$ cat src/rtl/wb_trace_streamer.sv
// Writeback trace port: buffers retiring {rd, data} results in a small FIFO
// and streams each one as a byte-framed packet over an 8-bit valid/ack bus.
module wb_trace_streamer #(
    parameter int DATA_W     = 16,
    parameter int DEPTH      = 4,
    parameter int TAG_EN     = 1,
    parameter int BIG_ENDIAN = 0
) (
    input  logic                     clk,
    input  logic                     rst,
    input  logic                     wb_valid,
    input  logic [4:0]               wb_rd,
    input  logic [DATA_W-1:0]        wb_data,
    output logic                     wb_ready,
    output logic [7:0]               out_byte,
    output logic                     out_strobe,
    output logic                     out_sof,
    input  logic                     out_ack,
    output logic [$clog2(DEPTH):0]   fifo_level,
    output logic                     overflow
);

    localparam int NDB = DATA_W / 8;
    localparam int PW  = $clog2(DEPTH);
    localparam int LW  = PW + 1;
    localparam int KW  = $clog2(NDB) + 1;
    localparam int EW  = 5 + DATA_W;

    typedef enum logic [1:0] {IDLE, HDR, DATA} state_t;

    state_t            state_q, state_d;
    logic [EW-1:0]     mem_q [DEPTH];
    logic [PW-1:0]     wr_ptr_q, wr_ptr_d;
    logic [PW-1:0]     rd_ptr_q, rd_ptr_d;
    logic [LW-1:0]     level_q, level_d;
    logic              overflow_q, overflow_d;
    logic [4:0]        frm_rd_q, frm_rd_d;
    logic [DATA_W-1:0] frm_data_q, frm_data_d;
    logic [KW-1:0]     k_q, k_d;

    logic              push, pop, xfer, last;
    logic [KW-1:0]     byte_idx;
    logic [DATA_W-1:0] data_shift;

    assign wb_ready   = (level_q != LW'(DEPTH));
    assign push       = wb_valid & wb_ready;
    assign xfer       = out_strobe & out_ack;
    assign last       = (state_q == DATA) && (k_q == KW'(NDB - 1));
    assign fifo_level = level_q;
    assign overflow   = overflow_q;

    // Output byte mux: everything is decoded from registered frame state, so
    // byte and sof are naturally held while the consumer stalls.
    always_comb begin
        byte_idx   = (BIG_ENDIAN != 0) ? (KW'(NDB - 1) - k_q) : k_q;
        data_shift = frm_data_q >> {byte_idx, 3'b000};
        out_strobe = (state_q != IDLE);
        out_byte   = 8'h00;
        out_sof    = 1'b0;
        case (state_q)
            HDR: begin
                out_byte = {3'b101, frm_rd_q};
                out_sof  = 1'b1;
            end
            DATA: begin
                out_byte = data_shift[7:0];
                out_sof  = (TAG_EN == 0) && (k_q == '0);
            end
            default: ;
        endcase
    end

    // Framer next state plus FIFO bookkeeping; a pop on the last byte chains
    // straight into the next frame so back-to-back frames have no gap.
    always_comb begin
        state_d    = state_q;
        k_d        = k_q;
        frm_rd_d   = frm_rd_q;
        frm_data_d = frm_data_q;
        pop        = 1'b0;
        case (state_q)
            IDLE: begin
                if (level_q != '0) pop = 1'b1;
            end
            HDR: begin
                if (xfer) begin
                    state_d = DATA;
                    k_d     = '0;
                end
            end
            DATA: begin
                if (xfer) begin
                    if (last) begin
                        if (level_q != '0) pop = 1'b1;
                        else               state_d = IDLE;
                    end else begin
                        k_d = k_q + KW'(1);
                    end
                end
            end
            default: state_d = IDLE;
        endcase
        if (pop) begin
            {frm_rd_d, frm_data_d} = mem_q[rd_ptr_q];
            k_d     = '0;
            state_d = (TAG_EN != 0) ? HDR : DATA;
        end
        wr_ptr_d   = wr_ptr_q + PW'(push);
        rd_ptr_d   = rd_ptr_q + PW'(pop);
        level_d    = level_q + LW'(push) - LW'(pop);
        // A full-FIFO drop is judged on the registered level, so a same-cycle
        // pop does not rescue it.
        overflow_d = overflow_q | (wb_valid & ~wb_ready);
    end

    // State, pointer and frame registers.
    always_ff @(posedge clk) begin
        if (rst) begin
            state_q    <= IDLE;
            wr_ptr_q   <= '0;
            rd_ptr_q   <= '0;
            level_q    <= '0;
            overflow_q <= 1'b0;
            frm_rd_q   <= '0;
            frm_data_q <= '0;
            k_q        <= '0;
        end else begin
            state_q    <= state_d;
            wr_ptr_q   <= wr_ptr_d;
            rd_ptr_q   <= rd_ptr_d;
            level_q    <= level_d;
            overflow_q <= overflow_d;
            frm_rd_q   <= frm_rd_d;
            frm_data_q <= frm_data_d;
            k_q        <= k_d;
        end
    end

    // FIFO storage; contents are don't-care until the level covers them.
    always_ff @(posedge clk) begin
        if (push) mem_q[wr_ptr_q] <= {wb_rd, wb_data};
    end

endmodule

$ cat config.mk
export PLATFORM = asap7
export DESIGN_NAME = wb_trace_streamer
export DESIGN_NICKNAME = d
export VERILOG_FILES = /design/src/rtl/wb_trace_streamer.sv
export SDC_FILE = /design/constraint.sdc
export NUM_CORES = 1
export LEC_CHECK = 0
export BUFFER_PORTS_ARGS = -buffer_cell BUFx4_ASAP7_75t_R
export CELL_PAD_IN_SITES_DETAIL_PLACEMENT = 2
export CELL_PAD_IN_SITES_GLOBAL_PLACEMENT = 2
export CORE_MARGIN = 1.2
export CORE_UTILIZATION = 40
export CORNER = TC
export CTS_CLUSTER_DIAMETER = 25
export CTS_CLUSTER_SIZE = 14
export DETAILED_ROUTE_END_ITERATION = 10
export GPL_TIMING_DRIVEN = 0
export PLACE_DENSITY = 0.9
export SLEW_MARGIN = 25
export SYNTH_ARGS = -nofsm -noshare
export SYNTH_HDL_FRONTEND = slang
export SYNTH_SLANG_ARGS = --single-unit
$ cat constraint.sdc
# times in ps, capacitances in fF
create_clock -name clk -period 409 [get_ports clk]
set_input_delay 20.45 -clock clk [delete_from_list [all_inputs] [get_ports clk]]
set_output_delay 20.45 -clock clk [all_outputs]
set_load 5 [all_outputs]
==> results.sh, run 1 <==
export IMPL_post_cts_setup_buffers=0
export IMPL_vdd_drop_max_v=0.00451
export IMPL_cp_common_cell="XNOR2x2"
export IMPL_cp_required_ps=480
export IMPL_grt_max_degree=17
export IMPL_maxCapViolCount=0
export IMPL_syn_inst=652
export IMPL_dieWidth_um=16.8
export IMPL_relSlewSlack_pct=72.5
export IMPL_wirelength_mm=2.43
export IMPL_worstSetupEndpointType="flop"
export IMPL_leakagePower_nw=91.8
export IMPL_hp_class="primary input to flop"
export IMPL_fin_setup_tns_ps=0
export IMPL_track_usage_pct=10.4
export IMPL_synth_area_um2=83.2
export IMPL_drt_iter0_markers=107
export IMPL_slew_viol_final=0
export IMPL_path_cells="NAND2x2, OAI21x1, BUFx2, AND3x1, INVx1, FAx1, XNOR2x2, XNOR2x2, AND2x2"
export IMPL_status="complete, no violations"
export IMPL_clkTransAtPathRegs_ps=14
export IMPL_slowest_delay_ps=81
export IMPL_fill_cells=1323
export IMPL_globalRoutem2Util_pct=22.7
export IMPL_ant_nets=0
export IMPL_num_vias=6574
export IMPL_wl_per_cell_um=2.73
export IMPL_grt_use_m4_pct=2.36
export IMPL_finalHoldViolations=0
export IMPL_yosys_warnings=1
export IMPL_first_global_vias=6539
export IMPL_synth_avg_cell_area_um2=0.128
export IMPL_cp_top_family="simple AND/OR/NAND/NOR gates"
export IMPL_die_area_um2=283
export IMPL_min_period_ps=378
export IMPL_final_cell_mix="DFFHQNx1 (117), BUFx2 (93), INVx1 (83)"
export IMPL_viasPerCell=7.39
export IMPL_startpoint_type="flop"
export IMPL_start_util_pct=41.2
export IMPL_p_per_area_nw_per_um2=20200
export IMPL_synth_seq_cells=117
export IMPL_synth_ff_type="DFFHQNx1"
export IMPL_final_setup_viol_count=0
export IMPL_ctsHtreeMaxLevel=4
export IMPL_cts_tree="done"
export IMPL_clock_sinks=117
export IMPL_worst_pin_slew_ps=87.9
export IMPL_grtUsagem3_pct=22.7
export IMPL_crit_type="flop to flop"
export IMPL_synth_seq_area_share_pct=41.0
export IMPL_firstDrtPassIters=4
export IMPL_syn_to_final_growth_pct=20.6
export IMPL_die_height_um=16.8
export IMPL_rsz0062_at_grt="no"
export IMPL_syn_num_nets=678
export IMPL_clock_latency_ps=85
export IMPL_fin_nets=799
export IMPL_diodes=0
export IMPL_grt_pass1_wl_mm=3.64
export IMPL_drive_above_1_share_pct=43.5
export IMPL_fp_row_count=52
export IMPL_path_buf_inv=2
export IMPL_root_buffer="BUFx4"
export IMPL_final_common_cell="DFFHQNx1"
export IMPL_gp_congestion=0.578
export IMPL_finalPower_mw=2.02
export IMPL_synth_async_reset_ratio_pct=0
export IMPL_netlist_cell_type_count=33
export IMPL_hpwl_mm=1.57
export IMPL_grt_busiest_layer="M3"
export IMPL_port_buffers=38
export IMPL_core_um2=202
export IMPL_finClkSkew_ps=7.04
export IMPL_drc_errors=0
export IMPL_clock_path_buffers=2
export IMPL_clock_fmax_mhz=2640
export IMPL_cp_slowest_cell="DFFHQNx1"
export IMPL_crit_arrival_ps=450
export IMPL_worst_path_max_fanout=10
export IMPL_globalRouteOverflowTotal=0
export IMPL_cts_buffers_inserted=17
export IMPL_io_pins=40
export IMPL_finalCritPeriodShare_pct=92.5
[repair_timing]
| item | in CTS | in global routing |
|---|---|---|
| hold buffers | 53 | 11 |
| hold endpoints to repair | 91 | 14 |
| gates resized for setup | 0 | 0 |
[path summary, 6_finish.rpt]
kind	slack [ps]	startpoint	depth (start not counted)	to
min	3	wb_rd[2]	4	mem_q[1][18]$_DFFE_PP_
max	31	fifo_level[1]$_SDFF_PP0_	9	fifo_level[2]$_SDFF_PP0_
min reg2reg	67	mem_q[3][0]$_DFFE_PP_	2	mem_q[3][0]$_DFFE_PP_
max reg2reg	31	fifo_level[1]$_SDFF_PP0_	9	fifo_level[2]$_SDFF_PP0_
[synthesized netlist by cell type, types with 3 or more instances]
cell type | instances | area share (%)
AND2x2 | 6 | 0.63
AND3x1 | 46 | 4.8
AND3x2 | 21 | 2.6
AND4x1 | 4 | 0.49
AO21x1 | 40 | 4.2
AO21x2 | 40 | 4.9
AO32x1 | 5 | 0.70
AOI21x1 | 25 | 3.5
BUFx2 | 27 | 2.4
BUFx3 | 16 | 1.7
BUFx6f | 12 | 2.1
DFFHQNx1 | 117 | 41
INVx1 | 83 | 4.4
NAND2x1 | 56 | 5.9
NOR2x1 | 5 | 0.53
OA211x2 | 45 | 6.3
OA21x2 | 26 | 3.2
OAI21x1 | 16 | 2.2
OR2x2 | 3 | 0.32
OR4x1 | 42 | 5.2
[sequential cells by signal, summed over array words and instances (netlist names)]
| signal | count |
|---|---|
| mem_q | 84 |
| frm_data_q | 16 |
| frm_rd_q | 5 |
| fifo_level | 3 |
| byte_idx | 2 |
| rd_ptr_q | 2 |
| state_q | 2 |
| wr_ptr_q | 2 |
| overflow | 1 |
[worst register-to-register path, delay by kind of cell (launching register included)]
family	cells	stage delay, ps
compound gates	1	38
xor+xnor	2	71
fa+ha+maj	1	28
buf+inv	2	65
flops	1	81
simple gates	3	83
[power by group]
group,internal (mW),total (mW),switching (mW)
sequential,0.615,0.710,0.0954
clock,0.262,0.409,0.147
combinational,0.460,0.905,0.445
total,1.34,2.02,0.688
[per-layer routing]
layer,vias up,routed length (µm)
M6,0,0
M1,2484,-
M4,66,181
M3,309,1260
M2,3713,929
M5,2,58
M7,-,0
[cells by family after synthesis]
family | synth area share, %
buffers and inverters | 11.3
XOR/XNOR | 0.579
adder cells (fa/ha/maj) | 0.245
AND/OR/NAND/NOR | 21.3
flip-flops | 41.0
AO/OA/AOI/OAI | 25.5
[area by class of cell]
| cell class | count | area [µm²] | area share (%) |
|---|---|---|---|
| multi-input cells | 392 | 39.6 | 39.5 |
| flip-flops and latches | 117 | 34.1 | 34.0 |
| repair buffers | 102 | 8.54 | 8.52 |
| plain buffers | 58 | 5.61 | 5.60 |
| clock buffers | 28 | 5.23 | 5.22 |
| inverters | 85 | 3.79 | 3.78 |
| well taps | 104 | 3.03 | 3.03 |
| clock inverters | 4 | 0.292 | 0.291 |
[stage by stage]
stage | hold WS, ps | util [%] | cells | setup WS, ps | cell area [µm²]
after floorplan | 28.6 | - | 652 | 71.6 | 83.1
after global placement | 46.2 | 44.7 | 794 | 40.7 | 90.1
after detailed placement | 46.0 | 44.7 | 794 | 32.2 | 90.1
after CTS | 0.0462 | 49.3 | 879 | 32.5 | 99.5
after global routing | 0.349 | 49.7 | 890 | 23.4 | 100
final | 3.16 | 49.7 | 890 | 30.6 | 100
No activity file was read; power rests on OpenSTA's default activity.
==> run 2, diff against run 1 <==
--- a/config.mk
+++ b/config.mk
@@ -9,5 +9,5 @@
 export CELL_PAD_IN_SITES_DETAIL_PLACEMENT = 2
 export CELL_PAD_IN_SITES_GLOBAL_PLACEMENT = 2
-export CORE_MARGIN = 1.2
+export CORE_MARGIN = 2
 export CORE_UTILIZATION = 40
 export CORNER = TC
==> constraint.sdc (replaced) <==
# times in ps, capacitances in fF
create_clock -name clk -period 409 [get_ports clk]
set_input_delay 20.45 -clock clk [delete_from_list [all_inputs] [get_ports clk]]
set_output_delay 20.45 -clock clk [all_outputs]
set_load 1 [all_outputs]
==> run 2 against run 1 <==
  * Worst hold slack improved by 0.57 ps
  * Largest power group unchanged
  * Non-clock buffer count down 10
  * Final area decreased by 0.90%
  * Global-route usage is 1.6 points lower
  * Clock power is 3% lower
  * Clock skew shrank 1.4 ps
  * Sequential share of layout area grew 0.31 points
  * Cell count shrank 1.1%
  * Combinational power is 2.4% lower
  * Critical path type unchanged
  * Setup slack better by 3.6 ps
  * Die area up 20%
  * Routed wire length rose by 2.4%
==> results.sh, run 2 (synthesis results as in run 1) <==
export IMPL_path_buf_inv=2
export IMPL_slowest_delay_ps=80
export IMPL_intPower_mw=1.32
export IMPL_ant_nets=0
export IMPL_stdcell_area_um2=99.3
export IMPL_dieWidth_um=18.4
export IMPL_die_area_um2=339
export IMPL_io_pins=40
export IMPL_startpoint_type="flop"
export IMPL_vdd_drop_max_v=0.00438
export IMPL_fin_nets=789
export IMPL_firstDrtPassIters=4
export IMPL_fin_setup_tns_ps=0
export IMPL_crit_arrival_ps=448
export IMPL_final_cell_mix="DFFHQNx1 (117), BUFx2 (84), INVx1 (83)"
export IMPL_largest_register="mem_q"
export IMPL_cp_top_family="simple AND/OR/NAND/NOR gates"
export IMPL_final_common_cell="DFFHQNx1"
export IMPL_root_buffer="BUFx4"
export IMPL_wl_per_cell_um=2.83
export IMPL_timing_hold_ws_ps=3.73
export IMPL_drive_above_1_share_pct=42.8
export IMPL_first_global_vias=6393
export IMPL_post_cts_setup_buffers=0
export IMPL_place_ws_ps=31.8
export IMPL_diodes=0
export IMPL_rsz0062_at_grt="no"
export IMPL_switching_power_uw=670
export IMPL_crit_type="flop to flop"
export IMPL_worst_path_max_fanout=10
export IMPL_cp_slowest_cell="DFFHQNx1"
export IMPL_viasPerCell=7.58
export IMPL_cp_common_cell="XNOR2x2"
export IMPL_finalHoldViolations=0
export IMPL_p_per_area_nw_per_um2=20100
export IMPL_slew_viol_final=0
export IMPL_fin_cells=880
export IMPL_p_clk_share_pct=20.0
export IMPL_place_area_um2=90.1
export IMPL_min_period_ps=375
export IMPL_hpwl_mm=1.63
export IMPL_maxCapViolCount=0
export IMPL_final_setup_worst_slack_ps=34.2
export IMPL_hp_class="primary input to flop"
export IMPL_relSlewSlack_pct=73.9
export IMPL_switching_share_pct=33.6
export IMPL_grt_max_degree=17
export IMPL_final_setup_viol_count=0
export IMPL_dp_cells=794
export IMPL_cts_tree="done"
export IMPL_clkTransAtPathRegs_ps=14
export IMPL_port_buffers=38
export IMPL_top_regs="mem_q: 84 flops, frm_data_q: 16 flops, frm_rd_q: 5 flops"
export IMPL_finalCritPeriodShare_pct=91.6
export IMPL_finalPower_mw=1.99
export IMPL_globalRouteOverflowTotal=0
export IMPL_cts_buffers_inserted=17
export IMPL_status="complete, no violations"
export IMPL_worst_pin_slew_ps=83.4
export IMPL_finClkSkew_ps=5.69
export IMPL_drc_errors=0
export IMPL_largest_register_ffs=84
export IMPL_core_um2=202
export IMPL_leakagePower_nw=90.9
export IMPL_path_cells="NAND2x2, OAI21x1, BUFx2, AND3x1, INVx1, FAx1, XNOR2x2, XNOR2x2, AND2x2"
export IMPL_comb_power_share_pct=44.3
export IMPL_gp_congestion=0.577
export IMPL_pwr_share_seq_pct=35.7
export IMPL_grt_pass1_wl_mm=3.74
export IMPL_cp_required_ps=482
export IMPL_track_usage_pct=8.76
export IMPL_fp_row_count=52
export IMPL_final_util_pct=49.3
export IMPL_clock_sinks=117
export IMPL_drt_iter0_markers=114
export IMPL_clock_fmax_mhz=2670
export IMPL_die_height_um=18.4
export IMPL_syn_to_final_growth_pct=19.5
export IMPL_clock_latency_ps=84
export IMPL_worstSetupEndpointType="flop"
export IMPL_wirelength_mm=2.49
export IMPL_ctsHtreeMaxLevel=4
export IMPL_clock_path_buffers=2
export IMPL_start_util_pct=41.2
export IMPL_num_vias=6670
-- run 2: cell count changes in the layout (fill, tap and decap cells not counted), sizes merged --
cell | before | now
INV | 89 | 90
BUF | 188 | 177
-- run 2: worst paths after layout --
| check | from | end | slack, ps | cells past startpoint |
|---|---|---|---|---|
| setup / recovery | fifo_level[1]$_SDFF_PP0_ | fifo_level[2]$_SDFF_PP0_ | 34 | 9 |
| setup reg to reg | fifo_level[1]$_SDFF_PP0_ | fifo_level[2]$_SDFF_PP0_ | 34 | 9 |
| hold / removal | wb_data[14] | mem_q[2][14]$_DFFE_PP_ | 4 | 4 |
| hold reg to reg | mem_q[3][0]$_DFFE_PP_ | mem_q[3][0]$_DFFE_PP_ | 68 | 2 |
-- run 2: worst min-delay path: cells and delay by family --
| family | cells | cell delay (ps) |
|---|---|---|
| AO/OA/AOI/OAI | 1 | 20 |
| buffers and inverters | 2 | 41 |
| AND/OR/NAND/NOR | 1 | 17 |
-- run 2: power groups by stage --
| stage | Combinational (mW) | Clock, mW | Sequential [mW] |
|---|---|---|---|
| after CTS | 0.870 | 0.395 | 0.710 |
| after global placement | 0.834 | 0 | 0.716 |
| after detailed placement | 0.851 | 0 | 0.721 |
| final | 0.883 | 0.398 | 0.712 |
| after floorplan | 0.713 | 0 | 0.707 |
| after global routing | 0.919 | 0.410 | 0.720 |
-- run 2: cell type report --
cell class | count | area (µm²)
sequential | 117 | 34.1
fill | 1307 | 102
clock inverter | 5 | 0.365
tap | 104 | 3.03
clock buffer | 27 | 4.99
inverter | 85 | 3.79
buffer | 58 | 5.61
timing repair buffer | 92 | 7.81
multi-input combinational | 392 | 39.6
-- run 2: repair_timing --
action                    4_1_cts  5_1_grt
hold endpoints to repair       92        1
hold buffers                   53        1
resized for setup               0        0
-- run 2: routing by layer --
layer	global-route usage [%]	wire [µm]	part of all wire, %	up-vias
M7	0	0	0	-
M6	0	0	0	0
M5	1.80	45	1.8	2
M4	2.40	209	8.4	44
M3	19.4	1300	52	341
M2	18.6	932	37	3819
M1	-	-	-	2464
==> run 3, diff against run 2 <==
- ABC_AREA: default -> 1
- CORE_UTILIZATION: 40 -> 41
- PLACE_DENSITY: 0.9 -> 0.91
==> run 3 against run 2 <==
  * Critical path depth is the same
  * First-iteration DRC count grew 9.6%
  * Count of clock-buffer cells in the layout is the same
  * Sequential share of layout area grew 2.4 points
  * Power shrank 4.7%
  * Combinational power shrank 12%
  * Register-to-register slack gained 65 ps
  * Flip-flop and latch count is the same
  * Non-clock buffer count shrank 22
  * Clock power grew 4%
==> results.sh, run 3 <==
export IMPL_status="complete, no violations"
export IMPL_num_vias=5682
export IMPL_syn_num_nets=606
export IMPL_route_m3_wl_mm=1.10
export IMPL_fp_row_count=50
export IMPL_die_height_um=17.7
export IMPL_largest_register_ffs=84
export IMPL_firstDrtPassIters=2
export IMPL_clock_sinks=117
export IMPL_drc_errors=0
export IMPL_yosys_top_cells_area="DFFHQNx1 (44%), AO21x1 (13%), OA21x2 (12%), NAND2x1 (12%), NOR2x1 (3.4%)"
export IMPL_clock_path_buffers=2
export IMPL_cts_tree="done"
export IMPL_drt_iter0_markers=125
export IMPL_synth_ff_type="DFFHQNx1"
export IMPL_wl_m2_um=830
export IMPL_slowest_delay_ps=54
export IMPL_synth_seq_cells=117
export IMPL_core_um2=184
export IMPL_stdcell_area_um2=92.7
export IMPL_largest_register="mem_q"
export IMPL_clock_latency_ps=85
export IMPL_place_area_um2=83.7
export IMPL_synth_common_cells="DFFHQNx1 (117), AO21x1 (110), NAND2x1 (105)"
export IMPL_maxCapViolCount=0
export IMPL_worst_path_max_fanout=10
export IMPL_cts_buffers_inserted=17
export IMPL_fill_cells=1157
export IMPL_wl_per_cell_um=2.63
export IMPL_min_period_ps=310
export IMPL_vdd_drop_max_v=0.00433
export IMPL_die_area_um2=313
export IMPL_ctsHtreeMaxLevel=4
export IMPL_rsz0062_at_grt="no"
export IMPL_yosysTopAreaCell="DFFHQNx1"
export IMPL_ant_nets=0
export IMPL_leakagePower_nw=84.2
export IMPL_p_per_area_nw_per_um2=20500
export IMPL_cp_required_ps=480
export IMPL_finClkSkew_ps=7.09
export IMPL_worstSetupEndpointType="flop"
export IMPL_fin_nets=710
export IMPL_globalRouteOverflowTotal=0
export IMPL_synth_area_um2=76.9
export IMPL_synth_top_area_share_pct=44.4
export IMPL_final_cell_mix="DFFHQNx1 (117), AO21x1 (110), NAND2x1 (105)"
export IMPL_holdPathStages=4
export IMPL_clkTransAtPathRegs_ps=14
export IMPL_cts_resized=0
export IMPL_gp_congestion=0.576
export IMPL_cp_slowest_cell="DFFHQNx1"
export IMPL_synth_seq_area_share_pct=44.4
export IMPL_m4WireLength_um=127
export IMPL_relSlewSlack_pct=76.5
export IMPL_dieWidth_um=17.7
export IMPL_hp_class="primary input to flop"
export IMPL_io_pins=40
export IMPL_syn_inst=580
export IMPL_first_global_vias=5704
export IMPL_yosys_warnings=1
export IMPL_netlist_cell_type_count=25
export IMPL_syn_to_final_growth_pct=20.6
export IMPL_finalPower_mw=1.90
export IMPL_finalHoldViolations=0
export IMPL_drive_above_1_share_pct=37.5
export IMPL_final_common_cell="DFFHQNx1"
export IMPL_start_util_pct=41.9
export IMPL_root_buffer="BUFx4"
export IMPL_grt_max_degree=17
export IMPL_synth_async_reset_ratio_pct=0
export IMPL_slew_viol_final=0
export IMPL_fin_setup_tns_ps=0
export IMPL_finalCritPeriodShare_pct=75.7
export IMPL_diodes=0
export IMPL_grt_pass1_wl_mm=3.21
export IMPL_clock_fmax_mhz=3230
export IMPL_hpwl_mm=1.34
export IMPL_ctsHoldBuffers=47
export IMPL_r2r_cells=9
export IMPL_synth_most_common_cell="DFFHQNx1"
export IMPL_viasPerCell=7.14
export IMPL_path_cells="BUFx2, NOR2x1, AOI21x1, NOR3x1, OA21x2, FAx1, XOR2x2, AOI21x1, OA21x2"
export IMPL_top_regs="mem_q: 84 flops, frm_data_q: 16 flops, frm_rd_q: 5 flops"
export IMPL_multiInputGateArea_um2=37.6
export IMPL_crit_arrival_ps=381
export IMPL_final_setup_viol_count=0
export IMPL_wirelength_mm=2.10
export IMPL_port_buffers=38
export IMPL_worst_pin_slew_ps=75.0
export IMPL_seqCellArea_um2=34.1
export IMPL_post_cts_setup_buffers=0
export IMPL_startpoint_type="flop"
export IMPL_crit_type="flop to flop"
export IMPL_synth_avg_cell_area_um2=0.133
export IMPL_track_usage_pct=8.06
[run 3: path summary, 6_finish.rpt]
path,start,to,slack (ps)
worst min-delay path,rst,fifo_level[0]$_SDFF_PP0_,5
worst max-delay path,byte_idx[0]$_SDFFE_PP0P_,fifo_level[2]$_SDFF_PP0_,99
worst max register to register,byte_idx[0]$_SDFFE_PP0P_,fifo_level[2]$_SDFF_PP0_,99
worst min register to register,mem_q[2][9]$_DFFE_PP_,mem_q[2][9]$_DFFE_PP_,65
[run 3: power breakdown]
group          internal (mW)  switching (mW)  total (mW)  leakage, nW
Sequential             0.607           0.106       0.712         26.4
Combinational          0.409           0.365       0.774         49.7
Clock                  0.268           0.146       0.414         8.13
Total                   1.28           0.616        1.90         84.2
[run 3: metal layers]
layer  track usage [%]  vias to the layer above
M5                1.96                        2
M3                17.7                      237
M6                   0                        0
M7                   0                        -
M2                16.9                     3236
M1                   -                     2166
M4                2.17                       41
[run 3: final cells by class]
cell class,count,area share [%]
flip-flops and latches,117,36.8
inverters,21,1.07
plain buffers,43,4.51
well taps,100,3.14
repair buffers,85,7.88
clock inverters,4,0.314
clock buffers,27,5.72
multi-input cells,399,40.6
[run 3: kinds of logic (layout without fill, tap and decap cells)]
| group | Yosys count | count (layout) | synth area share (%) |
|---|---|---|---|
| AND/OR/NAND/NOR | 175 | 175 | 20.7 |
| XOR/XNOR | 1 | 1 | 0.208 |
| adder cells (fa/ha/maj) | 1 | 1 | 0.265 |
| buffers and inverters | 64 | 180 | 6.73 |
| AO/OA/AOI/OAI | 222 | 222 | 27.8 |
| flip-flops | 117 | 117 | 44.4 |
[run 3: per-stage QoR]
stage | setup slack (ps) | hold WS, ps | utilization [%] | cells
3_3_place_gp | 104 | 58.1 | 45.6 | 718
3_5_place_dp | 96.5 | 58.2 | 45.6 | 718
6_report | 99.2 | 5.34 | 50.5 | 796
2_1_floorplan | 118 | 31.3 | - | 580
4_1_cts | 96.2 | 4.77 | 50.5 | 796
5_1_grt | 87.4 | 2.68 | 50.5 | 796
[run 3: worst max-delay path: cells and delay by family (launching register included)]
| kind | cells | cell delay (ps) |
|---|---|---|
| simple gates | 2 | 50 |
| compound gates | 4 | 92 |
| fa+ha+maj | 1 | 24 |
| xor+xnor | 1 | 34 |
| flops | 1 | 54 |
| buf+inv | 1 | 42 |
